### src/rtl/asps_pkg.sv
// Shared types and default sizing for the parking lot controller.
package asps_pkg;

  typedef enum logic [1:0] {
    WAIT_CLEAR,
    IDLE,
    QUALIFY,
    PRESENT
  } gate_state_t;

  localparam int DEF_SLOTS    = 4;
  localparam int DEF_ID_W     = 2;
  localparam int DEF_TIME_W   = 8;
  localparam int DEF_COST_W   = 8;
  localparam int DEF_RATE     = 1;
  localparam int DEF_TICK_DIV = 1;
  localparam int DEF_DEBOUNCE = 2;

endpackage

### src/rtl/asps_gate_debounce.sv
// Gate sensor qualifier: a car counts once DEBOUNCE consecutive low samples are seen,
// and the gate must go clear again before the next car can be detected.
module asps_gate_debounce
  import asps_pkg::*;
#(
  parameter int DEBOUNCE = DEF_DEBOUNCE
) (
  input  logic clk,
  input  logic reset,
  input  logic ir,
  output logic detect
);

  localparam int CNT_W = (DEBOUNCE > 1) ? $clog2(DEBOUNCE) : 1;

  gate_state_t      state;
  logic [CNT_W-1:0] low_cnt;

  // Starting in WAIT_CLEAR means a sensor already blocked at reset release is ignored.
  always_ff @(posedge clk) begin
    if (!reset) begin
      state   <= WAIT_CLEAR;
      low_cnt <= '0;
      detect  <= 1'b0;
    end else begin
      detect <= 1'b0;
      case (state)
        WAIT_CLEAR: if (ir) state <= IDLE;
        IDLE: begin
          if (!ir) begin
            if (DEBOUNCE == 1) begin
              state  <= PRESENT;
              detect <= 1'b1;
            end else begin
              state   <= QUALIFY;
              low_cnt <= CNT_W'(1);
            end
          end
        end
        QUALIFY: begin
          if (ir) begin
            state <= IDLE;
          end else if (low_cnt == CNT_W'(DEBOUNCE - 1)) begin
            state  <= PRESENT;
            detect <= 1'b1;
          end else begin
            low_cnt <= low_cnt + CNT_W'(1);
          end
        end
        PRESENT: if (ir) state <= IDLE;
        default: state <= WAIT_CLEAR;
      endcase
    end
  end

endmodule

### src/rtl/asps_lot_controller.sv
// Parking lot controller: tracks per-ID occupancy and entry time stamps,
// and reports a saturated parking cost when a parked car leaves.
module asps_lot_controller
  import asps_pkg::*;
#(
  parameter int SLOTS    = DEF_SLOTS,
  parameter int ID_W     = DEF_ID_W,
  parameter int TIME_W   = DEF_TIME_W,
  parameter int COST_W   = DEF_COST_W,
  parameter int RATE     = DEF_RATE,
  parameter int TICK_DIV = DEF_TICK_DIV,
  parameter int DEBOUNCE = DEF_DEBOUNCE
) (
  input  logic              clk,
  input  logic              reset,
  input  logic              IR_entry,
  input  logic              IR_exit,
  input  logic [ID_W-1:0]   entry_id,
  input  logic [ID_W-1:0]   exit_id,
  output logic [ID_W:0]     car_count,
  output logic [SLOTS-1:0]  occupancy,
  output logic              empty_flag,
  output logic              full_flag,
  output logic              entry_detected,
  output logic              exit_detected,
  output logic              entry_reject,
  output logic              exit_reject,
  output logic [COST_W-1:0] cost,
  output logic              cost_valid,
  output logic [TIME_W-1:0] current_time_out
);

  localparam int CNT_W  = ID_W + 1;
  localparam int PRE_W  = (TICK_DIV > 1) ? $clog2(TICK_DIV) : 1;
  localparam int PROD_W = TIME_W + COST_W + 32;

  logic [PRE_W-1:0]  prescale;
  logic [TIME_W-1:0] now;
  logic [TIME_W-1:0] stamp [SLOTS];

  logic              exit_ok;
  logic              entry_ok;
  logic [SLOTS-1:0]  occ_after_exit;
  logic [SLOTS-1:0]  next_occ;
  logic [CNT_W-1:0]  count_after_exit;
  logic [CNT_W-1:0]  next_count;
  logic [TIME_W-1:0] elapsed;
  logic [PROD_W-1:0] product;
  logic [PROD_W-1:0] cost_max;
  logic [COST_W-1:0] next_cost;

  always_ff @(posedge clk) begin
    if (!reset) begin
      prescale <= '0;
      now      <= '0;
    end else if (prescale == PRE_W'(TICK_DIV - 1)) begin
      prescale <= '0;
      now      <= now + TIME_W'(1);
    end else begin
      prescale <= prescale + PRE_W'(1);
    end
  end

  assign current_time_out = now;

  asps_gate_debounce #(.DEBOUNCE(DEBOUNCE)) u_entry_gate (
    .clk    (clk),
    .reset  (reset),
    .ir     (IR_entry),
    .detect (entry_detected)
  );

  asps_gate_debounce #(.DEBOUNCE(DEBOUNCE)) u_exit_gate (
    .clk    (clk),
    .reset  (reset),
    .ir     (IR_exit),
    .detect (exit_detected)
  );

  // Exit is resolved first so a full lot, or the same ID leaving and re-entering, can admit the entry.
  always_comb begin
    exit_ok          = exit_detected && occupancy[exit_id];
    occ_after_exit   = occupancy;
    if (exit_ok) occ_after_exit[exit_id] = 1'b0;
    count_after_exit = car_count - CNT_W'(exit_ok);
    entry_ok         = entry_detected && !occ_after_exit[entry_id] &&
                       (count_after_exit < CNT_W'(SLOTS));
    next_occ         = occ_after_exit;
    if (entry_ok) next_occ[entry_id] = 1'b1;
    next_count       = count_after_exit + CNT_W'(entry_ok);
    elapsed          = now - stamp[exit_id];
    product          = PROD_W'(elapsed) * PROD_W'(RATE);
    cost_max         = {{(PROD_W - COST_W){1'b0}}, {COST_W{1'b1}}};
    next_cost        = (product > cost_max) ? {COST_W{1'b1}} : product[COST_W-1:0];
  end

  always_ff @(posedge clk) begin
    if (!reset) begin
      occupancy    <= '0;
      car_count    <= '0;
      empty_flag   <= 1'b1;
      full_flag    <= 1'b0;
      entry_reject <= 1'b0;
      exit_reject  <= 1'b0;
      cost         <= '0;
      cost_valid   <= 1'b0;
      for (int i = 0; i < SLOTS; i++) stamp[i] <= '0;
    end else begin
      occupancy    <= next_occ;
      car_count    <= next_count;
      empty_flag   <= (next_count == '0);
      full_flag    <= (next_count == CNT_W'(SLOTS));
      entry_reject <= entry_detected && !entry_ok;
      exit_reject  <= exit_detected && !exit_ok;
      cost_valid   <= exit_ok;
      if (exit_ok) cost <= next_cost;
      if (entry_ok) stamp[entry_id] <= now;
    end
  end

endmodule

### config.mk
export PLATFORM = asap7
export DESIGN_NAME = asps_lot_controller
export DESIGN_NICKNAME = d
export VERILOG_FILES = /design/src/rtl/asps_pkg.sv /design/src/rtl/asps_gate_debounce.sv /design/src/rtl/asps_lot_controller.sv
export SDC_FILE = /design/constraint.sdc
export NUM_CORES = 1
export LEC_CHECK = 0
export BUFFER_PORTS_ARGS = -buffer_cell BUFx2_ASAP7_75t_R
export CORE_MARGIN = 1.2
export CORE_UTILIZATION = 54
export CORNER = WC
export CTS_BUF_LIST = BUFx8_ASAP7_75t_R
export DETAILED_ROUTE_END_ITERATION = 16
export GPL_ROUTABILITY_DRIVEN = 0
export MAX_ROUTING_LAYER = M5
export PLACE_DENSITY = 0.75
export SLEW_MARGIN = 10
export SYNTH_ARGS = -nofsm -noshare
export SYNTH_HDL_FRONTEND = slang
export SYNTH_SLANG_ARGS = --single-unit
### constraint.sdc
# times in ps, capacitances in fF
create_clock -name clk -period 1765 [get_ports clk]
set_clock_uncertainty 20 [all_clocks]
set_input_delay 176.5 -clock clk [delete_from_list [all_inputs] [get_ports clk]]
set_output_delay 176.5 -clock clk [all_outputs]
set_load 1 [all_outputs]
### asap7_excerpts/config.mk
# From asap7/config.mk (excerpt)
# The design's config.mk overrides what is set with ?=.
export DONT_USE_CELLS          = *x1p*_ASAP7* *xp*_ASAP7*
export DONT_USE_CELLS          += SDF* ICG*
export PLACE_DENSITY ?= 0.60
export MIN_ROUTING_LAYER       ?= M2
export MIN_CLK_ROUTING_LAYER   ?= M4
export MAX_ROUTING_LAYER       ?= M7
### asap7_excerpts/tech.lef
# From asap7/lef/asap7_tech_1x_201209.lef (excerpt)
LAYER M2
  TYPE ROUTING ;
  DIRECTION HORIZONTAL ;
  WIDTH 0.018 ;
  PITCH 0.045 0.036 ;
END M2
LAYER M3
  TYPE ROUTING ;
  DIRECTION VERTICAL ;
  PITCH 0.036 ;
  WIDTH 0.018 ;
END M3
LAYER M4
  TYPE ROUTING ;
  DIRECTION HORIZONTAL ;
  PITCH 0.048 ;
  WIDTH 0.024 ;
END M4
LAYER M5
  TYPE ROUTING ;
  DIRECTION VERTICAL ;
  PITCH 0.048 ;
  WIDTH 0.024 ;
END M5
LAYER M6
  TYPE ROUTING ;
  DIRECTION HORIZONTAL ;
  PITCH 0.064 ;
  WIDTH 0.032 ;
END M6
LAYER M7
  TYPE ROUTING ;
  DIRECTION VERTICAL ;
  PITCH 0.064 ;
  WIDTH 0.032 ;
  TYPE ROUTING ;
  DIRECTION VERTICAL ;
END M7
# From asap7/lef/asap7sc7p5t_28_R_1x_220121a.lef (excerpt)
SITE asap7sc7p5t
  CLASS CORE ;
  SIZE 0.054 BY 0.270 ;
END asap7sc7p5t
### asap7_excerpts/setRC.tcl
# From asap7/setRC.tcl (excerpt)
# kohm/um and fF/um, for estimates until the routed wires are extracted.
set_layer_rc -layer M2 -resistance 4.62311E-02 -capacitance 1.84542E-01
set_layer_rc -layer M3 -resistance 3.63251E-02 -capacitance 1.53955E-01
set_layer_rc -layer M4 -resistance 2.03083E-02 -capacitance 1.89434E-01
set_layer_rc -layer M5 -resistance 1.93005E-02 -capacitance 1.71593E-01
set_layer_rc -layer M6 -resistance 1.18619E-02 -capacitance 1.76146E-01
set_layer_rc -layer M7 -resistance 1.25311E-02 -capacitance 1.47030E-01
set_wire_rc -signal -resistance 3.23151E-02 -capacitance 1.73323E-01
set_wire_rc -clock -resistance 5.13971E-02 -capacitance 1.44549E-01
### asap7_excerpts/cells.lib
/* Parts of the Liberty data used for synthesis and timing (excerpt, values as in the source). It
   holds, for a selection of cell families, the type with the most total area after synthesis of run
   1. It also covers part of the worst setup path after layout of run 1. Some of that path's arcs
   have their delay table, with only the index points near the path's slews and loads. Where several
   tables fit an arc's edges, the slowest sets its delay; tables that set no delay on this path are
   left out. Further tables are examples, with their first few index points only. All files have the
   units and conditions of the first. Everything else is left out. */
/* asap7/lib/NLDM/asap7sc7p5t_AO_RVT_SS_nldm_211120.lib.gz */
library (asap7sc7p5t_AO_RVT_SS_nldm_211120) {
  delay_model : table_lookup;
  capacitive_load_unit (1,ff);
  leakage_power_unit : "1pW";
  time_unit : "1ps";
  voltage_unit : "1V";
  input_threshold_pct_fall : 50;
  input_threshold_pct_rise : 50;
  nom_temperature : 100;
  nom_voltage : 0.63;
  output_threshold_pct_fall : 50;
  output_threshold_pct_rise : 50;
  slew_lower_threshold_pct_fall : 10;
  slew_lower_threshold_pct_rise : 10;
  slew_upper_threshold_pct_fall : 90;
  slew_upper_threshold_pct_rise : 90;
  operating_conditions (PVT_0P63V_100C) {
    process : 1;
    temperature : 100;
    voltage : 0.63;
  }
  lu_table_template (delay_template_7x7_x1) {
    variable_1 : input_net_transition;
    variable_2 : total_output_net_capacitance;
  }
  cell (AO21x1_ASAP7_75t_R) {
    area : 0.08748;
    pin (Y) {
      direction : output;
      function : "(A1 * A2) + (B)";
      timing () {
        related_pin : "B";
        timing_sense : positive_unate;
        timing_type : combinational;
        when : "(!A1 * A2)";
        cell_fall (delay_template_7x7_x1) {
          index_1 ("20, 40");
          index_2 ("0.72, 1.44, 2.88");
          values ( \
            "34.9007, 39.5338, 47.4676", \
            "39.6074, 44.2429, 52.202" \
          );
        }
      }
    }
    pin (A1) {
      direction : input;
      capacitance : 0.514506;
    }
    pin (A2) {
      direction : input;
      capacitance : 0.528252;
    }
    pin (B) {
      direction : input;
      capacitance : 0.529141;
    }
  }
}
/* asap7/lib/NLDM/asap7sc7p5t_INVBUF_RVT_SS_nldm_220122.lib.gz */
library (asap7sc7p5t_INVBUF_RVT_SS_nldm_211120) {
  lu_table_template (delay_template_7x7_x1) {
    variable_1 : input_net_transition;
    variable_2 : total_output_net_capacitance;
  }
  cell (BUFx2_ASAP7_75t_R) {
    area : 0.0729;
    leakage_power () {
      value : 1885.9;
    }
    pin (Y) {
      direction : output;
      function : "A";
    }
    pin (A) {
      direction : input;
      capacitance : 0.5065;
    }
  }
  cell (INVx1_ASAP7_75t_R) {
    area : 0.04374;
    leakage_power () {
      value : 707.158;
    }
    pin (Y) {
      direction : output;
      function : "!A";
      timing () {
        related_pin : "A";
        timing_sense : negative_unate;
        timing_type : combinational;
        cell_fall (delay_template_7x7_x1) {
          index_1 ("20, 40, 80, 160, 320");
          index_2 ("0.72, 1.44, 2.88");
          values ( \
            "13.3213, 17.2632, 24.2587", \
            "17.9629, 23.5335, 31.9242", \
            "24.2246, 32.2549, 44.0278", \
            "32.7812, 43.8698, 60.0924", \
            "43.8774, 59.4999, 82.2933" \
          );
        }
      }
    }
    pin (A) {
      direction : input;
      capacitance : 0.578766;
    }
  }
}
/* asap7/lib/NLDM/asap7sc7p5t_OA_RVT_SS_nldm_211120.lib.gz */
library (asap7sc7p5t_OA_RVT_SS_nldm_211120) {
  power_lut_template (power_template_7x7_x1) {
    variable_1 : input_transition_time;
    variable_2 : total_output_net_capacitance;
  }
  cell (OA211x2_ASAP7_75t_R) {
    area : 0.11664;
    leakage_power () {
      value : 2244.72;
    }
    pin (Y) {
      direction : output;
      function : "(A1 * B * C) + (A2 * B * C)";
      internal_power () {
        related_pin : "C";
        when : "(!A1 * A2 * B)";
        rise_power (power_template_7x7_x1) {
          index_1 ("5, 10");
          index_2 ("1.44, 2.88");
          values ( \
            "0.144204, 0.147983", \
            "0.143526, 0.147316" \
          );
        }
      }
    }
    pin (A1) {
      direction : input;
      capacitance : 0.452518;
    }
    pin (A2) {
      direction : input;
      capacitance : 0.481403;
    }
    pin (B) {
      direction : input;
      capacitance : 0.364942;
    }
    pin (C) {
      direction : input;
      capacitance : 0.375156;
    }
  }
}
/* asap7/lib/NLDM/asap7sc7p5t_SEQ_RVT_SS_nldm_220123.lib */
library (asap7sc7p5t_SEQ_RVT_SS_nldm_220123) {
  power_lut_template (passive_power_template_7x1) {
    variable_1 : input_transition_time;
  }
  cell (DFFHQNx1_ASAP7_75t_R) {
    area : 0.2916;
    leakage_power () {
      value : 3148.24;
    }
    pin (QN) {
      direction : output;
      function : "IQN";
    }
    pin (CLK) {
      direction : input;
      capacitance : 0.446638;
      internal_power () {
        when : "(!D * !QN)";
        fall_power (passive_power_template_7x1) {
          index_1 ("5, 10");
          values ( \
            "0.451302, 0.449199" \
          );
        }
      }
    }
    pin (D) {
      direction : input;
      capacitance : 0.524726;
    }
    ff (IQN,IQNN) {
      clocked_on : "CLK";
      next_state : "!D";
    }
  }
}
/* asap7/lib/NLDM/asap7sc7p5t_SIMPLE_RVT_SS_nldm_211120.lib.gz */
library (asap7sc7p5t_SIMPLE_RVT_SS_nldm_211120) {
  lu_table_template (delay_template_7x7_x1) {
    variable_1 : input_net_transition;
    variable_2 : total_output_net_capacitance;
  }
  cell (FAx1_ASAP7_75t_R) {
    area : 0.20412;
    pin (CON) {
      direction : output;
      function : "(!A * !B) + (!A * !CI) + (!B * !CI)";
      timing () {
        related_pin : "B";
        timing_sense : negative_unate;
        timing_type : combinational;
        when : "(!A * CI)";
        cell_rise (delay_template_7x7_x1) {
          index_1 ("10, 20, 40");
          index_2 ("0.72, 1.44, 2.88");
          values ( \
            "32.6253, 42.1087, 60.6915", \
            "35.271, 44.8425, 63.7825", \
            "41.2688, 50.8346, 69.5097" \
          );
        }
      }
    }
    pin (SN) {
      direction : output;
      function : "(A * B * !CI) + (A * !B * CI) + (!A * B * CI) + (!A * !B * !CI)";
    }
    pin (A) {
      direction : input;
      capacitance : 1.68142;
    }
    pin (B) {
      direction : input;
      capacitance : 1.83977;
    }
    pin (CI) {
      direction : input;
      capacitance : 1.3961;
    }
  }
  cell (NAND2x1_ASAP7_75t_R) {
    area : 0.08748;
    leakage_power () {
      value : 1019.9;
    }
    pin (Y) {
      direction : output;
      function : "(!A) + (!B)";
    }
    pin (A) {
      direction : input;
      capacitance : 0.924899;
    }
    pin (B) {
      direction : input;
      capacitance : 0.924444;
    }
  }
  cell (XNOR2x2_ASAP7_75t_R) {
    area : 0.16038;
    pin (Y) {
      direction : output;
      function : "(A * B) + (!A * !B)";
      timing () {
        related_pin : "A";
        timing_sense : negative_unate;
        timing_type : combinational;
        when : "!B";
        cell_rise (delay_template_7x7_x1) {
          index_1 ("20, 40");
          index_2 ("1.44, 2.88, 5.76");
          values ( \
            "47.3637, 52.6125, 62.2542", \
            "51.9142, 57.16, 66.8156" \
          );
        }
      }
    }
    pin (A) {
      direction : input;
      capacitance : 0.902191;
    }
    pin (B) {
      direction : input;
      capacitance : 0.858791;
    }
  }
}
# Use of the excerpt's cells after synthesis of run 1

Instances and area:

| cell type                     | count | area of all instances (um2) |
|---|---|---|
| DFFHQNx1                      | 69    | 20.120 |
| OA211x2                       | 51    | 5.949 |
| NAND2x1                       | 51    | 4.461 |
| BUFx2                         | 51    | 3.718 |
| INVx1                         | 74    | 3.237 |
| XNOR2x2                       | 11    | 1.764 |
| AO21x1                        | 17    | 1.487 |
| FAx1                          | 3     | 0.612 |
| types not in the excerpt (25) | 136   | 15.353 |
| all cells                     | 463   | 56.702 |

# Cell delays on the worst setup path of the routed design of run 1

With extracted wires. A load is pins plus wire; the timer also models wire resistance, so a delay can differ from the table's value at that load.

Kind: in2reg
Input arrival: 176.5 ps

Arc by arc:

| cell type | timing arc | edges      | wire delay to the input (ps) | input transition (ps) | load capacitance (fF) | cell delay (ps) |
|---|---|---|---|---|---|---|
| BUFx2     | A->Y       | rise->rise | 0.0                          | 0.1                   | 32.46                 | 118.9 |
| NAND2x1   | B->Y       | rise->fall | 7.9                          | 252.9                 | 0.44                  | 27.5 |
| OA211x2   | B->Y       | fall->fall | 0.0                          | 45.4                  | 0.59                  | 63.0 |
| AO21x1    | B->Y       | fall->fall | 0.0                          | 24.1                  | 1.88                  | 42.9 |
| FAx1      | B->CON     | fall->rise | 0.1                          | 27.5                  | 0.61                  | 36.1 |
| INVx1     | A->Y       | rise->fall | 0.0                          | 65.8                  | 1.45                  | 29.2 |
| FAx1      | CI->CON    | fall->rise | 0.1                          | 30.6                  | 0.63                  | 34.1 |
| INVx1     | A->Y       | rise->fall | 0.0                          | 70.1                  | 2.60                  | 38.8 |
| FAx1      | CI->CON    | fall->rise | 0.2                          | 43.0                  | 1.66                  | 51.3 |
| INVx1     | A->Y       | rise->fall | 0.1                          | 96.3                  | 1.08                  | 30.2 |
| MAJx2     | B->Y       | fall->fall | 0.1                          | 32.5                  | 0.98                  | 49.5 |
| MAJx2     | C->Y       | fall->fall | 0.1                          | 21.1                  | 0.98                  | 44.1 |
| XNOR2x2   | A->Y       | fall->rise | 0.1                          | 20.4                  | 0.65                  | 44.6 |
| OA21x2    | A2->Y      | rise->rise | 0.1                          | 14.1                  | 0.65                  | 29.3 |

Arrival time: 824.8 ps
Required time: 1800.3 ps
Path slack: 975.5 ps

==> metrics.md, run 1 <==
| Metric | Value |
|---|---|
| Length in cells of the worst reg-to-reg path | `13` |
| DRC violations left | `0` |
| Number of design-rule violations left by the first detailed-router iteration | `132` |
| Clock latency on the worst-skew pair | `76 ps` |
| Worst rel slew slack | `20.8%` |
| TritonCTS sink count | `69` |
| Most frequent cells in the layout | `INVx1_ASAP7_75t_R (75), DFFHQNx1_ASAP7_75t_R (69), NAND2x1_ASAP7_75t_R (51), OA211x2_ASAP7_75t_R (51), BUFx2_ASAP7_75t_R (38)` |
| Core region area | `101 sq um` |
| Critical path buffer and inverter count | `4` |
| Final hold violation count | `0` |
| Number of optimization iterations in the first detailed-route pass | `4` |
| Average wire per standard cell | `1.65 um` |
| Category of the worst setup path launch point | `input port` |
| Portion of the post-synthesis area used by sequential elements | `35.5%` |
| Post-route setup TNS | `0 ps` |
| Port bufs | `37` |
| Unrepaired setup endpoints after global routing | `no` |
| Layout net count | `450` |
| Clk buf depth | `2` |
| Result of the run | `completed` |
| Required arrival time at the worst endpoint | `1800 ps` |
| Final WL | `855 um` |
| Source of the worst hold timing path | `u_entry_gate.detect$_SDFF_PP0_` |
| MaxCap Viol Count | `0` |
| Via Count | `3297` |
| Final instance count without filler cells | `518` |
| Netlist Area Pre-Place | `56.7 sq um` |
| RR Endpoint | `cost[6]$_SDFFE_PN0P_` |
| Clk root buf | `BUFx8_ASAP7_75t_R` |
| Worst hold path stage count | `2` |
| Top flip-flop cell by instance count after synthesis | `DFFHQNx1_ASAP7_75t_R` |
| End of the worst hold path | `entry_reject$_SDFF_PN0_` |
| Footprint of the multi-input gates | `26.2 sq um` |
| Library cell contributing the largest single delay on the critical path | `BUFx2_ASAP7_75t_R` |
| Post-synthesis to final-layout area growth | `0.334%` |
| Number of antenna-violating nets in the routed design | `0` |
| Count of instances resized after the clock tree is built | `0` |
| Leakage power | `745 nW` |
| Top post-synthesis cells by area | `DFFHQNx1_ASAP7_75t_R (35%), OA211x2_ASAP7_75t_R (10%), NAND2x1_ASAP7_75t_R (7.9%)` |
| Count of pins on the block boundary | `38` |
| Worst setup slack before clock tree synthesis | `890 ps` |
| Largest delay share family, worst path | `buffers and inverters` |
| Arrival time reported for the critical path endpoint | `825 ps` |
| Number of flip-flops and latches in the synthesized netlist | `69` |
| Total routing resource utilization after global routing | `8.81%` |
| Count of standard-cell rows | `37` |
| Buffer count from post-CTS setup fixing | `0` |
| YS warnings | `1` |
| Global-route wire length before repair | `1.42 mm` |
| TritonCTS clock tree | `built` |
| Share of the cycle needed by the critical path after routing | `44.7%` |
| Max Transition Viols Final | `0` |
| Max Fclk | `1270 MHz` |
| Full die area | `160 sq um` |
| Hold-fix buffer count after cts | `0` |
| Placed Cells incl. Taps | `502` |
| Clock-pin slew on the worst setup and hold paths | `24 ps` |
| Y dimension of the die | `12.6 um` |
| Vias per cell | `6.36` |
| Critical path cell sequence | `BUFx2 > NAND2x1 > OA211x2 > AO21x1 > FAx1 > INVx1 > FAx1 > INVx1 > FAx1 > INVx1 > MAJx2 > MAJx2 > XNOR2x2 > OA21x2` |
| Worst hold slack | `73.7 ps` |
| Fraction of registers with async set or reset after synthesis | `0%` |
| Worst Setup Path Type | `in -> reg` |
| Reg-to-reg critical path startpoint | `stamp[2][1]$_SDFFCE_PN0P_` |
| Avg Cell Area, Syn | `0.122 sq um` |
| Gate count of the mapped netlist | `463` |
| Number of buffers inserted during clock tree synthesis | `9` |
| Grt ovf | `0` |
| Pin count of the biggest net entering global routing | `40` |
| Worst hold path class | `reg -> reg` |
| Minimum clock period after layout | `790 ps` |
| Unique masters post-synth | `33` |
| Fraction of final layout cells sized beyond drive strength 1 | `35.8%` |
| Sequential Area | `20.1 sq um` |
| Setup WS post-layout | `975 ps` |
| Nets in the synthesized netlist | `474` |
| Worst path max stage delay | `119 ps` |
| Crit-path max FO | `39` |
| Cell type contributing the most total cell area after synthesis | `DFFHQNx1_ASAP7_75t_R` |
| Pwr dens | `1300 nW/um^2` |
| Fraction of post-synthesis cell area in the top cell type by area | `35.5%` |
| Die width | `12.6 um` |
| Vias in the first global route | `3049` |
| Initial standard-cell utilization of the core | `55.9%` |
| Final setup vio count | `0` |
| Worst Tran Pin Value | `254 ps` |
| Setup slack, reg-to-reg | `1126 ps` |
| Most common cell after layout, fill and taps aside | `INVx1_ASAP7_75t_R` |
| Endpoint class of the critical path | `flop` |
| Number of diodes | `0` |
| H-tree lvl count | `3` |
| Post-detailed-placement half-perimeter wirelength | `607 um` |
| Layout fillers | `547` |
| IR drop worst, VDD | `0.577 mV` |
## power by group
group | switching, mW | internal, mW
Combinational | 0.00306 | 0.00284
Clock | 0.0139 | 0.0162
Sequential | 0.000574 | 0.0369
## synthesized netlist by cell type (all sizes together), types with 9 or more instances
cell    count
AND2       12
NAND2      51
NOR2       16
OA21       12
AND3       13
INV        77
AO21       17
OA211      51
DFFHQN     69
XNOR2      13
BUF        73
OR3         9
## metrics by stage
step,total power [mW],instance area [sq um],util [%]
after floorplan,0.0453,56.7,-
after CTS,0.0744,56.9,56.1
after detailed placement,0.0453,54.7,53.9
final,0.0742,56.9,56.1
after global placement,0.0452,54.7,53.9
after global routing,0.0762,56.9,56.1
## state kept, by name, indices dropped and copies added, names as in the netlist, 2 cells and up
| name | cells |
|---|---|
| cost | 8 |
| u_entry_gate.state | 2 |
| u_exit_gate.state | 2 |
| stamp | 32 |
| occupancy | 4 |
| current_time_out | 8 |
| car_count | 3 |
## cells by family after synthesis
family          share of synthesized area [%]
simple gates                             18.8
flops                                    35.5
compound gates                           21.3
fa+ha+maj                                2.01
other cells                            0.0771
xor+xnor                                 4.01
buf+inv                                  18.3
## layout make-up
cell class | count | area share [%]
Timing Repair Buffer | 38 | 4.87
Clock inverter | 6 | 0.820
Multi-Input combinational cell | 243 | 46.0
Clock buffer | 10 | 3.08
Tap cell | 74 | 3.79
Sequential cell | 69 | 35.4
Inverter | 77 | 6.00
Tie cell | 1 | 0.0769
## worst reg2reg max path: stages (launching register included)
cell and delay, ps:
DFFHQNx1_ASAP7_75t_R 88, NAND2x1_ASAP7_75t_R 18, OA211x2_ASAP7_75t_R 63, AO21x1_ASAP7_75t_R 43
FAx1_ASAP7_75t_R 36, INVx1_ASAP7_75t_R 29, FAx1_ASAP7_75t_R 34, INVx1_ASAP7_75t_R 39
FAx1_ASAP7_75t_R 52, INVx1_ASAP7_75t_R 30, MAJx2_ASAP7_75t_R 50, MAJx2_ASAP7_75t_R 44
XNOR2x2_ASAP7_75t_R 45, OA21x2_ASAP7_75t_R 29
## metal layers
layer / up-vias / global-route usage [%] / wire length, um
M7: - / - / 0
M1: 1401 / - / -
M2: 1729 / 15.7 / 374
M6: 0 / - / 0
M4: 31 / 2.38 / 62
M3: 136 / 12.5 / 387
M5: 0 / 2.60 / 29
## worst max-delay path by stage
| stage | start | end | slack [ps] | depth (start not counted) |
|---|---|---|---|---|
| 3_5_place_dp | exit_id[1] | cost[6]$_SDFFE_PN0P_ | 890 | 14 |
| 6_report | exit_id[1] | cost[6]$_SDFFE_PN0P_ | 975 | 14 |
| 4_1_cts | exit_id[1] | cost[6]$_SDFFE_PN0P_ | 975 | 14 |
| 2_1_floorplan | exit_id[1] | cost[6]$_SDFFE_PN0P_ | 916 | 17 |
| 5_1_grt | exit_id[1] | cost[6]$_SDFFE_PN0P_ | 948 | 14 |
| 3_3_place_gp | exit_id[1] | cost[6]$_SDFFE_PN0P_ | 897 | 14 |
Note: power is estimated with default switching activity, not from simulation.
==> run 2: changes to the inputs <==
PLACE_DENSITY = 0.78   (was 0.75)
clock period = 691 ps   (was 1765 ps; I/O delays follow)
==> metrics.md, run 2 (synthesis gave the netlist of run 1 again) <==
| Metric | Value |
|---|---|
| DRC violations left | `0` |
| Sequential Area | `20.1 sq um` |
| Worst hold slack | `12.4 ps` |
| Vias per cell | `6.40` |
| Number of antenna-violating nets in the routed design | `0` |
| Placed Cells incl. Taps | `514` |
| Most frequent cells in the layout | `INVx1_ASAP7_75t_R (75), DFFHQNx1_ASAP7_75t_R (69), NAND2x1_ASAP7_75t_R (51), OA211x2_ASAP7_75t_R (51), BUFx2_ASAP7_75t_R (47)` |
| H-tree lvl count | `3` |
| Layout net count | `464` |
| Worst Setup Path Type | `reg -> reg` |
| Biggest register | `stamp` |
| IR drop worst, VDD | `1.84 mV` |
| Fraction of final layout cells sized beyond drive strength 1 | `37.8%` |
| Worst hold path class | `in -> reg` |
| Initial standard-cell utilization of the core | `55.9%` |
| Clk buf depth | `2` |
| Layout fillers | `512` |
| Most common cell after layout, fill and taps aside | `INVx1_ASAP7_75t_R` |
| Post-synthesis to final-layout area growth | `2.31%` |
| Number of design-rule violations left by the first detailed-router iteration | `75` |
| Post-detailed-placement half-perimeter wirelength | `639 um` |
| Post-route core utilization | `57.2%` |
| Number of optimization iterations in the first detailed-route pass | `4` |
| Leakage power | `771 nW` |
| Clk root buf | `BUFx8_ASAP7_75t_R` |
| Worst setup slack before clock tree synthesis | `16.3 ps` |
| Worst rel slew slack | `39.5%` |
| Result of the run | `completed` |
| Setup slack, reg-to-reg | `65 ps` |
| Category of the worst setup path launch point | `flop` |
| Average wire per standard cell | `1.61 um` |
| Reg-to-reg critical path startpoint | `stamp[3][0]$_DFFE_PP_` |
| Full die area | `160 sq um` |
| Final instance count without filler cells | `532` |
| Global-route wire length before repair | `1.44 mm` |
| TritonCTS sink count | `69` |
| Pin count of the biggest net entering global routing | `37` |
| Routed wire length on M4 | `66 um` |
| Count of instances resized after the clock tree is built | `0` |
| Footprint of the multi-input gates | `26.2 sq um` |
| Final Power | `0.189 mW` |
| Global-route track usage on M3 | `12.2%` |
| Endpoint class of the critical path | `flop` |
| Total routing resource utilization after global routing | `8.95%` |
| Die width | `12.6 um` |
| Y dimension of the die | `12.6 um` |
| Setup WS post-layout | `65.1 ps` |
| Source of the worst hold timing path | `IR_entry` |
| Arrival time reported for the critical path endpoint | `664 ps` |
| Max Fclk | `1600 MHz` |
| Final setup vio count | `0` |
| Busiest layer in global routing | `M2` |
| RR Endpoint | `cost[6]$_SDFFE_PN0P_` |
| Worst path max stage delay | `86 ps` |
| Clock latency on the worst-skew pair | `77 ps` |
| Number of diodes | `0` |
| Clock-pin slew on the worst setup and hold paths | `23 ps` |
| Buffer count from post-CTS setup fixing | `0` |
| M2 usage | `15.9%` |
| Count of pins on the block boundary | `38` |
| Final WL | `859 um` |
| Required arrival time at the worst endpoint | `729 ps` |
| Port bufs | `37` |
| Largest delay share family, worst path | `adder cells` |
| Detailed-routed wire length on M3 | `386 um` |
| Library cell contributing the largest single delay on the critical path | `DFFHQNx1_ASAP7_75t_R` |
| Pwr dens | `3250 nW/um^2` |
| Worst Tran Pin Value | `194 ps` |
| Via Count | `3405` |
| Number of flip-flops under the largest register name | `32` |
| Grt ovf | `0` |
| End of the worst hold path | `u_entry_gate.state[1]$_SDFFE_PN0P_` |
| Core region area | `101 sq um` |
| Unrepaired setup endpoints after global routing | `no` |
| Worst hold path stage count | `3` |
| Crit-path max FO | `2` |
| Minimum clock period after layout | `626 ps` |
| Max Transition Viols Final | `0` |
| Number of buffers inserted during clock tree synthesis | `9` |
| Final hold violation count | `0` |
| Wire length on M2 | `376 um` |
| TritonCTS clock tree | `built` |
| Critical path buffer and inverter count | `3` |
| Share of the cycle needed by the critical path after routing | `90.6%` |
| MaxCap Viol Count | `0` |
| Count of standard-cell rows | `37` |
| Critical path cell sequence | `NAND2x1 > OA211x2 > OA21x2 > FAx1 > INVx1 > FAx1 > INVx1 > FAx1 > INVx1 > MAJx2 > MAJx2 > XNOR2x2 > OA21x2` |
| Vias in the first global route | `3120` |
| Length in cells of the worst reg-to-reg path | `13` |
| M4 Track Usage GR | `2.92%` |
-- run 2: changes by cell type in the layout (fill, tap and decap cells not counted) --
cell and change:
INVx3_ASAP7_75t_R -2, INVx4_ASAP7_75t_R -1, BUFx3_ASAP7_75t_R +4, BUFx5_ASAP7_75t_R +1, BUFx2_ASAP7_75t_R +9, INVx6_ASAP7_75t_R +1, INVx2_ASAP7_75t_R +2
-- run 2: through the flow --
step           instance area, sq um  TNS [ps]
6_report                       58.0         0
4_1_cts                        58.0         0
2_1_floorplan                  57.1     -21.9
3_5_place_dp                   55.7         0
5_1_grt                        58.0         0
3_3_place_gp                   55.7         0
-- run 2: metal layers --
metal | vias up | share of wire [%]
M5 | 0 | 3.4
M7 | - | 0
M3 | 145 | 45
M1 | 1428 | -
M6 | 0 | 0
M4 | 28 | 7.7
M2 | 1804 | 44
-- run 2: worst min-delay path, delay by kind of cell --
family	cells	cell delay, ps
buffers and inverters	2	46
AOI/OAI and AO/OA	1	15
-- run 2: repair_timing --
action | 4_1_cts | 5_1_grt
endpoints found under the setup margin | 0 | 0
hold endpoints to repair | 2 | 0
hold buffers | 2 | 0
-- run 2: area by class of cell --
type / instances / area share [%]
tap: 74 / 3.72
clock inverter: 6 / 0.804
sequential: 69 / 34.7
inverter: 77 / 5.88
tie: 1 / 0.0754
timing repair buffer: 52 / 6.71
multi-input combinational: 243 / 45.1
clock buffer: 10 / 3.02
-- run 2: worst max path at each step --
stage / startpoint / slack (ps) / endpoint / depth (start not counted)
6_report: stamp[3][0]$_DFFE_PP_ / 65 / cost[6]$_SDFFE_PN0P_ / 13
2_1_floorplan: exit_id[1] / -19 / cost[6]$_SDFFE_PN0P_ / 17
5_1_grt: stamp[2][0]$_SDFFCE_PN0P_ / 41 / cost[6]$_SDFFE_PN0P_ / 13
4_1_cts: stamp[3][0]$_DFFE_PP_ / 62 / cost[6]$_SDFFE_PN0P_ / 13
3_3_place_gp: exit_id[1] / 24 / cost[6]$_SDFFE_PN0P_ / 13
3_5_place_dp: exit_id[1] / 16 / cost[6]$_SDFFE_PN0P_ / 13
-- run 2: power by group --
group          switching, mW  internal [mW]  total [mW]
clock network         0.0353         0.0413      0.0766
registers           0.000870         0.0943      0.0953
logic                0.00863        0.00772      0.0169
total                 0.0448          0.143       0.189
